## src/rtl/mem_port_arbiter.sv

```systemverilog
// mem_port_arbiter
// Shares the single unified memory port between the core (m0) and the
// debug/program-loader port (m1). Each winning request is latched into one
// outstanding slave transaction; the slave may take any number of cycles to
// acknowledge, bounded by TIMEOUT, after which the access is aborted with err.
//
// Optional build macro: MEM_ARB_LOCK_EN
//   When defined, adds input m1_lock. While m1 was the last requester served
//   and m1_lock is high, m1 keeps the port even if the core is requesting,
//   so a debugger can perform an uninterrupted multi-word sequence.
//
// Handshake: a master raises req with its fields and holds req until it sees
// its one-cycle done pulse; it must drop req the cycle after done, otherwise
// the still-high req is taken as a new request. On the slave side s_req is
// raised with stable s_* fields and stays high until s_ack is seen (s_rdata
// is valid in the same cycle as s_ack) or the timeout fires.
//
// fsm_state exposes the arbiter state (0=IDLE, 1=ACCESS, 2=RESP) for
// observation.

module mem_port_arbiter #(
   parameter int ADDR_W  = 32,
   parameter int DATA_W  = 32,
   parameter int TIMEOUT = 255
) (
   input  logic              clk,
   input  logic              rstn,

   input  logic              m0_req,
   input  logic              m0_we,
   input  logic [ADDR_W-1:0] m0_addr,
   input  logic [DATA_W-1:0] m0_wdata,
   input  logic [2:0]        m0_type,
   output logic [DATA_W-1:0] m0_rdata,
   output logic              m0_done,

   input  logic              m1_req,
   input  logic              m1_we,
   input  logic [ADDR_W-1:0] m1_addr,
   input  logic [DATA_W-1:0] m1_wdata,
   input  logic [2:0]        m1_type,
`ifdef MEM_ARB_LOCK_EN
   input  logic              m1_lock,
`endif
   output logic [DATA_W-1:0] m1_rdata,
   output logic              m1_done,

   output logic              s_req,
   output logic              s_we,
   output logic [ADDR_W-1:0] s_addr,
   output logic [DATA_W-1:0] s_wdata,
   output logic [2:0]        s_type,
   input  logic [DATA_W-1:0] s_rdata,
   input  logic              s_ack,

   output logic              hold,
   output logic              err,
   output logic [1:0]        fsm_state
);

   typedef enum logic [1:0] {
      IDLE   = 2'd0,
      ACCESS = 2'd1,
      RESP   = 2'd2
   } state_t;

   // Timeout compare value; TIMEOUT is limited to 1..255 so 8 bits suffice.
   localparam logic [7:0] TMO = 8'(TIMEOUT);

   state_t      state_q;
   state_t      state_d;

   // Requester encoding: 0 = m0 (core), 1 = m1 (debug).
   logic        grant_q;       // requester owning the current transaction
   logic        last_grant_q;  // requester served by the previous transaction
   logic        grant_d;       // arbitration result for a start in IDLE
   logic [7:0]  cnt_q;         // ACCESS cycles already spent without s_ack
   logic [7:0]  cnt_inc;
   logic        err_q;         // current transaction was aborted by timeout

   logic        start;         // IDLE with a request: latch winner
   logic        ack_hit;       // slave acknowledged in ACCESS
   logic        tmo_hit;       // timeout reached in ACCESS without s_ack

   assign cnt_inc = cnt_q + 8'd1;

   // Arbitration: single requester wins outright, simultaneous requests
   // alternate against the last requester served.
   always_comb begin
      grant_d = 1'b0;
      if (m0_req && m1_req) begin
         grant_d = ~last_grant_q;
      end else if (m1_req) begin
         grant_d = 1'b1;
      end
`ifdef MEM_ARB_LOCK_EN
      // A locked debug sequence keeps the port across core requests.
      if (last_grant_q && m1_lock && m1_req) begin
         grant_d = 1'b1;
      end
`endif
   end

   // State register.
   always_ff @(posedge clk or negedge rstn) begin
      if (!rstn) begin
         state_q <= IDLE;
      end else begin
         state_q <= state_d;
      end
   end

   // Next-state logic and transaction events.
   always_comb begin
      state_d = state_q;
      start   = 1'b0;
      ack_hit = 1'b0;
      tmo_hit = 1'b0;
      case (state_q)
         IDLE: begin
            if (m0_req || m1_req) begin
               start   = 1'b1;
               state_d = ACCESS;
            end
         end
         ACCESS: begin
            // An acknowledge in the final allowed cycle still wins.
            if (s_ack) begin
               ack_hit = 1'b1;
               state_d = RESP;
            end else if (cnt_inc == TMO) begin
               tmo_hit = 1'b1;
               state_d = RESP;
            end
         end
         RESP: begin
            state_d = IDLE;
         end
         default: begin
            state_d = IDLE;
         end
      endcase
   end

   // Slave-side registers: latched copies of the winner's fields.
   always_ff @(posedge clk or negedge rstn) begin
      if (!rstn) begin
         s_req   <= 1'b0;
         s_we    <= 1'b0;
         s_addr  <= '0;
         s_wdata <= '0;
         s_type  <= 3'b000;
         grant_q <= 1'b0;
      end else begin
         if (start) begin
            grant_q <= grant_d;
            s_req   <= 1'b1;
            s_we    <= grant_d ? m1_we    : m0_we;
            s_addr  <= grant_d ? m1_addr  : m0_addr;
            s_wdata <= grant_d ? m1_wdata : m0_wdata;
            s_type  <= grant_d ? m1_type  : m0_type;
         end else if (ack_hit || tmo_hit) begin
            s_req   <= 1'b0;
         end
      end
   end

   // Timeout counter, abort flag and round-robin history.
   always_ff @(posedge clk or negedge rstn) begin
      if (!rstn) begin
         cnt_q        <= 8'd0;
         err_q        <= 1'b0;
         last_grant_q <= 1'b1;
      end else begin
         if (start) begin
            cnt_q <= 8'd0;
            err_q <= 1'b0;
         end else if (state_q == ACCESS) begin
            if (tmo_hit) begin
               err_q <= 1'b1;
            end else if (!ack_hit) begin
               cnt_q <= cnt_inc;
            end
         end else if (state_q == RESP) begin
            cnt_q        <= 8'd0;
            last_grant_q <= grant_q;
         end
      end
   end

   // Read data returned to the owning master: slave data on an acknowledged
   // read, all ones on an aborted access, untouched on an acknowledged write.
   always_ff @(posedge clk or negedge rstn) begin
      if (!rstn) begin
         m0_rdata <= '0;
         m1_rdata <= '0;
      end else begin
         if (ack_hit && !s_we) begin
            if (grant_q) begin
               m1_rdata <= s_rdata;
            end else begin
               m0_rdata <= s_rdata;
            end
         end else if (tmo_hit) begin
            if (grant_q) begin
               m1_rdata <= '1;
            end else begin
               m0_rdata <= '1;
            end
         end
      end
   end

   // Completion pulses come straight from the one-cycle RESP state.
   assign m0_done   = (state_q == RESP) && !grant_q;
   assign m1_done   = (state_q == RESP) &&  grant_q;
   assign err       = (state_q == RESP) &&  err_q;

   // The core stalls for the whole time its request is outstanding,
   // including while the debug port owns the memory.
   assign hold      = m0_req && !m0_done;

   assign fsm_state = state_q;

endmodule
```

## config.mk

```make
export PLATFORM = asap7
export DESIGN_NAME = mem_port_arbiter
export DESIGN_NICKNAME = d
export VERILOG_FILES = /design/src/rtl/mem_port_arbiter.sv
export SDC_FILE = /design/constraint.sdc
export NUM_CORES = 1
export LEC_CHECK = 0
export BUFFER_PORTS_ARGS = -buffer_cell BUFx2_ASAP7_75t_R
export CORE_MARGIN = 1
export CORE_UTILIZATION = 49
export CORNER = BC
export CTS_CLUSTER_DIAMETER = 15
export DETAILED_ROUTE_END_ITERATION = 10
export PLACE_DENSITY = 0.75
export SETUP_SLACK_MARGIN = 40.0
export SYNTH_ARGS = -nofsm -noshare
export SYNTH_HDL_FRONTEND = slang
export SYNTH_SLANG_ARGS = --single-unit
export TNS_END_PERCENT = 50
```

## constraint.sdc

```tcl
# times in ps, capacitances in fF
create_clock -name clk -period 449 [get_ports clk]
set_input_delay 44.9 -clock clk [delete_from_list [all_inputs] [get_ports clk]]
set_output_delay 44.9 -clock clk [all_outputs]
set_load 1 [all_outputs]
```

; ---- Word-level counts from Yosys, hierarchy flattened
; Index checks and enable logic that the tools add are counted.
[totals]
ff_bits = 146
latchBits = 0
ram_bits = 0
romBits = 0
inputBits = 173
output_inout_bits = 139
memories = 0
[op_classes]
n_addsub = 1
multipliers = 0
div_mod_pow = 0
order_cmp = 0
n_eq_ne = 11
n_shift = 0
muxes = 35
bitwise_logic = 3
reduce_logical = 23
[ops]
columns = operator, count
row1 = 32-bit two-way mux, 10
row2 = 8-bit two-way mux, 5
row3 = 1-bit two-way mux, 15
row4 = 3-bit AND reduction, 4
row5 = 2-bit != test (second input constant), 5
row6 = 3-bit != test (second input constant), 3
row7 = 8-bit by 1-bit adder with 8-bit output (second input constant), 1
row8 = 8-bit equality test (second input constant), 1
row9 = 2-bit nonzero test, 4
row10 = 1-bit logical AND, 6
row11 = 2-bit two-way mux, 3
row12 = 2-bit one-hot mux with 2 select lines, 1
row13 = 2-bit AND reduction, 2
row14 = 1-bit logical NOT, 3
row15 = 3-bit two-way mux, 1
row16 = 1-bit NOT, 3
row17 = 3-bit nonzero test, 1
row18 = 2-bit by 1-bit equality test with 1-bit output (second input constant), 1
row19 = 2-bit equality test (second input constant), 1
row20 = 2-bit logical NOT, 1
row21 = 1-bit logical OR, 2

; ---- Logic depth before layout (Yosys ltp)
; Gate-level depths: netlist of run 1.
[logic_depth]
depth_word = 8
ltp_mapped = 8
ltp_nobuf = 4

; ---- Least setup slack after synthesis of run 1
; Ideal clock, no wire load.
[synth_path]
path_kind = flip-flop to flip-flop
from = reg cnt_q[3]
to = reg m0_rdata[10]
arrival_ps = 190.8
required_ps = 434.3
slack_ps = 243.5
stages_incl_launch_ff = 7
period_less_slack_ps = 205.5
path_cell_list = DFFASRHQNx1 > OR5x1 > OR4x1 > BUFx6f > NOR2x2 > BUFx3 > OA21x2
[synth_between]
elab_chain_len = 7
[synth_rtl]
columns = item, line_no
row1 = from (decl), 77  ; logic [7:0] cnt_q;
row2 = from (signal assigned), 182  ; cnt_q <= cnt_inc;
row3 = 8-bit by 1-bit adder with 8-bit output (*), 85  ; assign cnt_inc = cnt_q + 8'd1;
row4 = 8-bit equality test (*), 131  ; end else if (cnt_inc == TMO) begin
row5 = 1-bit two-way mux (*), 131
row6 = 1-bit two-way mux (*), 128  ; if (s_ack) begin
row7 = 1-bit two-way mux (*), 119  ; case (state_q)
row8 = 2-bit != test (no source line) or 2-bit nonzero test (tied branches), n/a
row9 = 3-bit AND reduction (no source line) (*), n/a
row10 = to (signal assigned), 202  ; m0_rdata <= s_rdata;
row11 = to (decl), 34  ; output logic [DATA_W-1:0] m0_rdata,
; Mark *: on every way between the ends. The rest lies on a longest branch, timed or not.
; A chain may end at the register's enable or synchronous reset.

; ---- Final worst setup path of run 1
[layout_path]
from = reg grant_q
to = out hold
[layout_between]
elab_chain_len = 4
[layout_rtl]
columns = item, line_no
row1 = from (decl), 74  ; logic grant_q;
row2 = from (signal assigned), 156  ; grant_q <= grant_d;
row3 = 1-bit logical NOT, 215  ; assign m0_done = (state_q == RESP) && !grant_q;
row4 = 1-bit logical AND, 215
row5 = 1-bit logical NOT, 221  ; assign hold = m0_req && !m0_done;
row6 = 1-bit logical AND, 221
row7 = to (decl), 56  ; output logic hold,
; No other way between the ends.

==> impl_metrics.tcl, run 1 <==
set metrics [dict create \
    hold_viol 0 \
    antenna_left 0 \
    netlist_instances 902 \
    cts_buffers 17 \
    hp-class "primary input to flop" \
    drc_errors 0 \
    startpoint_type "flop" \
    cts_buffer_depth 2 \
    clk_pin_slew_ps 15 \
    cp_slowest_cell "DFFASRHQNx1" \
    status "finished, final reports clean" \
    gp_congestion 0.573 \
    grt_pass1_vias 9363 \
    die_h_um 18.3 \
    post-place-cells 1402 \
    cp.arrival_ps 305 \
    drive_above_1_share 0.515 \
    fin_hold_ws_ps 5.15 \
    seq_area_frac_synth 0.423 \
    place_ws_ps 147 \
    rows 60 \
    cts_tree "done" \
    layout_setup_ws_ps 99.1 \
    synth_area_um2 131 \
    clock-sinks 146 \
    tightest_slew_ps 220 \
    postSynthAreaPerCell_um2 0.145 \
    vdd_drop_max_uv 7140 \
    max_freq_mhz 2860 \
    cp-end-kind "primary output" \
    critPathMaxFanout 82 \
    grt_pass1_wl_um 4850 \
    design_area_um2 164 \
    skew_ps 4.90 \
    path_buf_inv 2 \
    cts_max_level 4 \
    p_total_mw 2.67 \
    yosys_warnings 1 \
    fp.dieArea_um2 336 \
    setup_tns_ps 0 \
    fillers 1384 \
    drt_iter0_markers 212 \
    worstSkewPairLatency_ps 63 \
    multi_input_comb_area_um2 62.1 \
    synth_seq_cells 146 \
    dieWidth_um 18.3 \
    ys_types 27 \
    cts-root-buf "BUFx4" \
    cp_top_family "flip-flops" \
    max_stage_delay_ps 85 \
    port_buffers 311 \
    rsz0062_at_grt "no" \
    dp.final_hpwl_um 2290 \
    initial_core_util 0.495 \
    drt-wirelength-per-cell_um 2.21 \
    cp_cell_sequence "BUFx6f -> AND3x1 -> NOR2x1 -> BUFx2" \
    vias 10477 \
    p_per_area_nw_per_um2 16300 \
    setup_viol 0 \
    dr.pass1.iters 4 \
    layoutNonFillerInstCount 1435 \
    p_leak_nw 78.0 \
    grt_usage 0.110 \
    n_antenna_cell 0 \
    area_growth_pct 25.1 \
    io_pins 312 \
    grt_max_degree 83 \
    maxSlewHeadroom 0.313 \
    critPathKind "flop to primary output" \
    gr-total-overflow 0 \
    core_area_um2 264 \
    final_util 0.620 \
    slew_violations 0 \
    critical_path_required_ps 404 \
    finalCriticalPeriod_ps 350 \
    drt-total-wl_um 3180 \
    r2r_slack_ps 142 \
    max_cap_violations 0 \
    dpl-instance-area_um2 158 \
    min_period_over_period 0.779 \
    nNetsFinal 1475 \
    regArea_um2 55.3 \
    routed_via_density 7.30 \
]
-- cell usage after synthesis --
cell type | count | share of area
BUFx6f | 5 | 0.0056
OAI21x1 | 2 | 0.0018
OR2x4 | 1 | 0.00089
BUFx3 | 6 | 0.0040
TIEHIx1 | 1 | 0.00033
NOR2x2 | 1 | 0.0011
OA211x2 | 102 | 0.091
AO211x2 | 68 | 0.12
AND2x2 | 4 | 0.0027
OA21x2 | 136 | 0.11
AOI211x1 | 1 | 0.0013
NAND2x1 | 100 | 0.067
OR3x1 | 37 | 0.025
AOI22x1 | 2 | 0.0022
OR2x2 | 3 | 0.0020
OR3x4 | 1 | 0.0010
INVx1 | 144 | 0.048
OR4x1 | 1 | 0.00078
AO221x1 | 2 | 0.0022
OR5x1 | 34 | 0.030
DFFASRHQNx1 | 146 | 0.42
BUFx2 | 80 | 0.045
AO32x1 | 1 | 0.00089
AO21x1 | 6 | 0.0040
NOR2x1 | 5 | 0.0033
AND3x1 | 8 | 0.0053
AOI21x1 | 5 | 0.0045
-- routing by layer --
layer  global-route usage  vias up  routed length, um
M7                      0        -                  0
M6                      0        0                  0
M5                 0.0294        2                116
M4                 0.0706      144                524
M3                  0.197      852               1400
M2                  0.252     5690               1130
M1                      -     3789                  -
-- kinds of logic after synthesis --
logic type	count (synthesis)	share of synthesized area
AOI/OAI and AO/OA	325	0.335
buffers and inverters	235	0.102
and+or+nand+nor	195	0.139
DFF	146	0.423
other	1	0.000334
-- sequential cells by signal, indices dropped and copies added, names as in the netlist, 2 cells and up --
register and count:
fsm_state 2, m1_rdata 32, m0_rdata 32, s_addr 32, s_wdata 32, cnt_q 8
s_type 3
-- final cells by class --
class,instances,share of cell area
multi-input combinational,520,0.379
tie,146,0.0390
sequential,146,0.338
inverter,144,0.0385
timing repair buffer,327,0.148
tap,120,0.0214
clock buffer,21,0.0249
clock inverter,11,0.0104
-- worst paths after layout --
path	depth (start not counted)	from	end
setup / recovery	4	grant_q	hold
hold / removal	3	m0_wdata[31]	s_wdata[31]
setup reg to reg	4	cnt_q[3]	m1_rdata[16]
hold reg to reg	1	err_q	err_q
max in group asynchronous	2	rstn	s_addr[19]
min in group asynchronous	1	rstn	m1_rdata[15]
-- tightest hold or removal path: cells and delay by family --
family                 cells  cell delay [ps]
AO/OA/AOI/OAI              2               26
buffers and inverters      1               11
-- cells in the final DEF, fill, tap and decap left out, drive strengths merged --
| cell type | synthesis | final |
|---|---|---|
| CKINVDC | 0 | 3 |
| AOI22 | 2 | 2 |
| TIEHI | 1 | 146 |
| OR3 | 38 | 38 |
| BUF | 91 | 348 |
| AO211 | 68 | 68 |
| AOI21 | 5 | 5 |
| DFFASRHQN | 146 | 146 |
| OA21 | 136 | 136 |
| OR2 | 4 | 4 |
| OR5 | 34 | 34 |
| AO32 | 1 | 1 |
| OAI21 | 2 | 2 |
| OA211 | 102 | 102 |
| AO21 | 6 | 6 |
| AND3 | 8 | 8 |
| NOR2 | 6 | 6 |
| AO221 | 2 | 2 |
| AOI211 | 1 | 1 |
| NAND2 | 100 | 100 |
| INV | 144 | 152 |
| OR4 | 1 | 1 |
| AND2 | 4 | 4 |
-- where the power goes --
part / internal (mW) / total [mW] / leakage [nW] / switching (mW)
clock network: 0.271 / 0.490 / 4.71 / 0.220
logic: 0.704 / 1.37 / 56.9 / 0.663
registers: 0.703 / 0.814 / 16.4 / 0.112
total: 1.68 / 2.67 / 78.0 / 0.995
-- timing repair --
action | CTS | global route
hold buffers | 0 | 1
endpoints found under the hold margin | 0 | 1
gates resized for setup | 0 | 0
setup buffers | 0 | 0
Note: power is estimated with default switching activity, not from simulation.
==> run 2, diff against run 1 <==
--- a/config.mk
+++ b/config.mk
@@ -7,11 +7,11 @@
 export LEC_CHECK = 0
 export BUFFER_PORTS_ARGS = -buffer_cell BUFx2_ASAP7_75t_R
 export CORE_MARGIN = 1
-export CORE_UTILIZATION = 49
+export CORE_UTILIZATION = 48
 export CORNER = BC
 export CTS_CLUSTER_DIAMETER = 15
 export DETAILED_ROUTE_END_ITERATION = 10
-export PLACE_DENSITY = 0.75
+export PLACE_DENSITY = 0.77
 export SETUP_SLACK_MARGIN = 40.0
 export SYNTH_ARGS = -nofsm -noshare
 export SYNTH_HDL_FRONTEND = slang
==> constraint.sdc (replaced) <==
# times in ps, capacitances in fF
create_clock -name clk -period 310 [get_ports clk]
set_input_delay 31 -clock clk [delete_from_list [all_inputs] [get_ports clk]]
set_output_delay 31 -clock clk [all_outputs]
set_load 1 [all_outputs]
==> run 2 against run 1 <==
  * The flow now finishes with violations (setup timing)
  * Via count increased by 3.5%
  * Global-route usage grew 0.58 points
  * Final area increased by 4.1%
  * Clock skew is 0.78 ps lower
  * Worst setup slack lost 120 ps
  * Clock-buffer cell count fell by 2
  * Critical path depth stayed put
  * Sequential share of layout area fell by 1.3 points
  * Largest cell class unchanged
==> impl_metrics.tcl, run 2 (synthesis gave the netlist of run 1 again) <==
set metrics [dict create \
    n_antenna_cell 0 \
    rows 60 \
    switching_share 0.377 \
    post-place-cells 1414 \
    clock-sinks 146 \
    maxSlewHeadroom 0.237 \
    dieWidth_um 18.5 \
    port_buffers 311 \
    p_int_mw 2.43 \
    pwr-share-clk 0.169 \
    design_area_um2 170 \
    cp_top_family "simple AND/OR/NAND/NOR gates" \
    hold_viol 0 \
    violations "setup timing" \
    gr-total-overflow 0 \
    tightest_slew_ps 244 \
    min_period_over_period 1.06 \
    drt_iter0_markers 226 \
    cts_buffers 17 \
    worstSkewPairLatency_ps 62 \
    gp_congestion 0.563 \
    drc_errors 0 \
    rsz0062_at_grt "no" \
    routed_via_density 7.12 \
    fillers 1305 \
    max_freq_mhz 3050 \
    switchingPower_mw 1.47 \
    critPathMaxFanout 97 \
    final_common_cell "BUFx2" \
    cts-root-buf "BUFx4" \
    slew_violations 0 \
    grt_pass1_wl_um 5180 \
    cp.arrival_ps 297 \
    layoutNonFillerInstCount 1522 \
    cp-startpoint "grant_q" \
    p_seq_frac 0.299 \
    core_area_um2 267 \
    area_growth_pct 30.2 \
    cp_slowest_cell "AND3x4" \
    grt_max_degree 98 \
    cp-end-kind "primary output" \
    vdd_drop_max_uv 8440 \
    critical_path_required_ps 279 \
    drt-wirelength-per-cell_um 2.20 \
    status "finished with violations" \
    finalCriticalPeriod_ps 328 \
    p_per_area_nw_per_um2 22900 \
    dr.pass1.iters 4 \
    layout_setup_ws_ps -18.3 \
    fp.dieArea_um2 343 \
    setup_tns_ps -26.4 \
    place_ws_ps 71.2 \
    p_total_mw 3.91 \
    critPathKind "flop to primary output" \
    die_h_um 18.5 \
    io_pins 312 \
    dpl-instance-area_um2 159 \
    layout_common_cells "386 x BUFx2, 146 x DFFASRHQNx1, 146 x TIEHIx1" \
    cts_tree "done" \
    dp.final_hpwl_um 2370 \
    skew_ps 4.12 \
    vias 10840 \
    drt-total-wl_um 3350 \
    grt_pass1_vias 9960 \
    cts_buffer_depth 2 \
    comb_power_share 0.532 \
    path_buf_inv 2 \
    grt_usage 0.116 \
    setup_viol 2 \
    final_util 0.638 \
    startpoint_type "flop" \
    max_cap_violations 0 \
    max_stage_delay_ps 60 \
    p_leak_nw 82.8 \
    hold_start "m0_addr[0]" \
    drive_above_1_share 0.546 \
    cts_max_level 4 \
    clk_pin_slew_ps 17 \
    nNetsFinal 1562 \
    fin_hold_ws_ps 2.86 \
    hp-class "primary input to flop" \
    initial_core_util 0.490 \
    antenna_left 0 \
    cp_cell_sequence "BUFx16f -> AND3x4 -> NOR2x1 -> BUFx2" \
    r2r_start "grant_q" \
]
-- run 2: cell count changes in the layout (fill, tap and decap cells not counted), sizes merged --
cell     change
CKINVDC      -1
BUF         +85
INV          +3
-- run 2: routing by layer --
layer	global-route usage	wire, um	up-vias
M7	0	0	-
M6	0	0	0
M5	0.0345	133	0
M4	0.0660	585	152
M3	0.211	1510	956
M2	0.265	1120	5769
M1	-	-	3963
-- run 2: repair_timing --
action | CTS | global route
gates resized for setup | 1 | 6
pin swaps | 0 | 1
hold endpoints to repair | 111 | 1
setup buffers | 1 | 1
setup endpoints to repair | 2 | 2
hold buffers | 73 | 1
-- run 2: power by group through the flow --
stage               Combinational (mW)  Sequential, mW  Clock [mW]
floorplan                         1.54            1.16           0
global placement                  2.00            1.18           0
detailed placement                2.01            1.18           0
CTS                               2.04            1.17       0.663
global route                      2.15            1.18       0.685
finish                            2.08            1.17       0.659
-- run 2: cell type report --
type                            instances  area, um2  area share
Clock buffer                           19       3.51      0.0206
Timing Repair Buffer                  414       31.5       0.185
Sequential cell                       146       55.3       0.325
Multi-Input combinational cell        520       62.2       0.365
Inverter                              144       6.30      0.0370
Tie cell                              146       6.39      0.0375
Tap cell                              120       3.50      0.0205
Clock inverter                         13       1.65     0.00967
-- run 2: final timing paths --
kind                            slack [ps]           end  cells past startpoint
worst max-delay path                   -18          hold                      4
worst min-delay path                     3     s_addr[0]                      4
worst max register to register          63  last_grant_q                      4
worst min register to register          41         err_q                      1
max in group asynchronous              231   m1_rdata[1]                      5
min in group asynchronous               10  m0_rdata[19]                      4
-- run 2: worst register-to-register path: stages (launching register included) --
cell         delay (ps)
DFFASRHQNx1          50
BUFx16f              25
AND3x4              134
BUFx3                16
AOI21x1               8
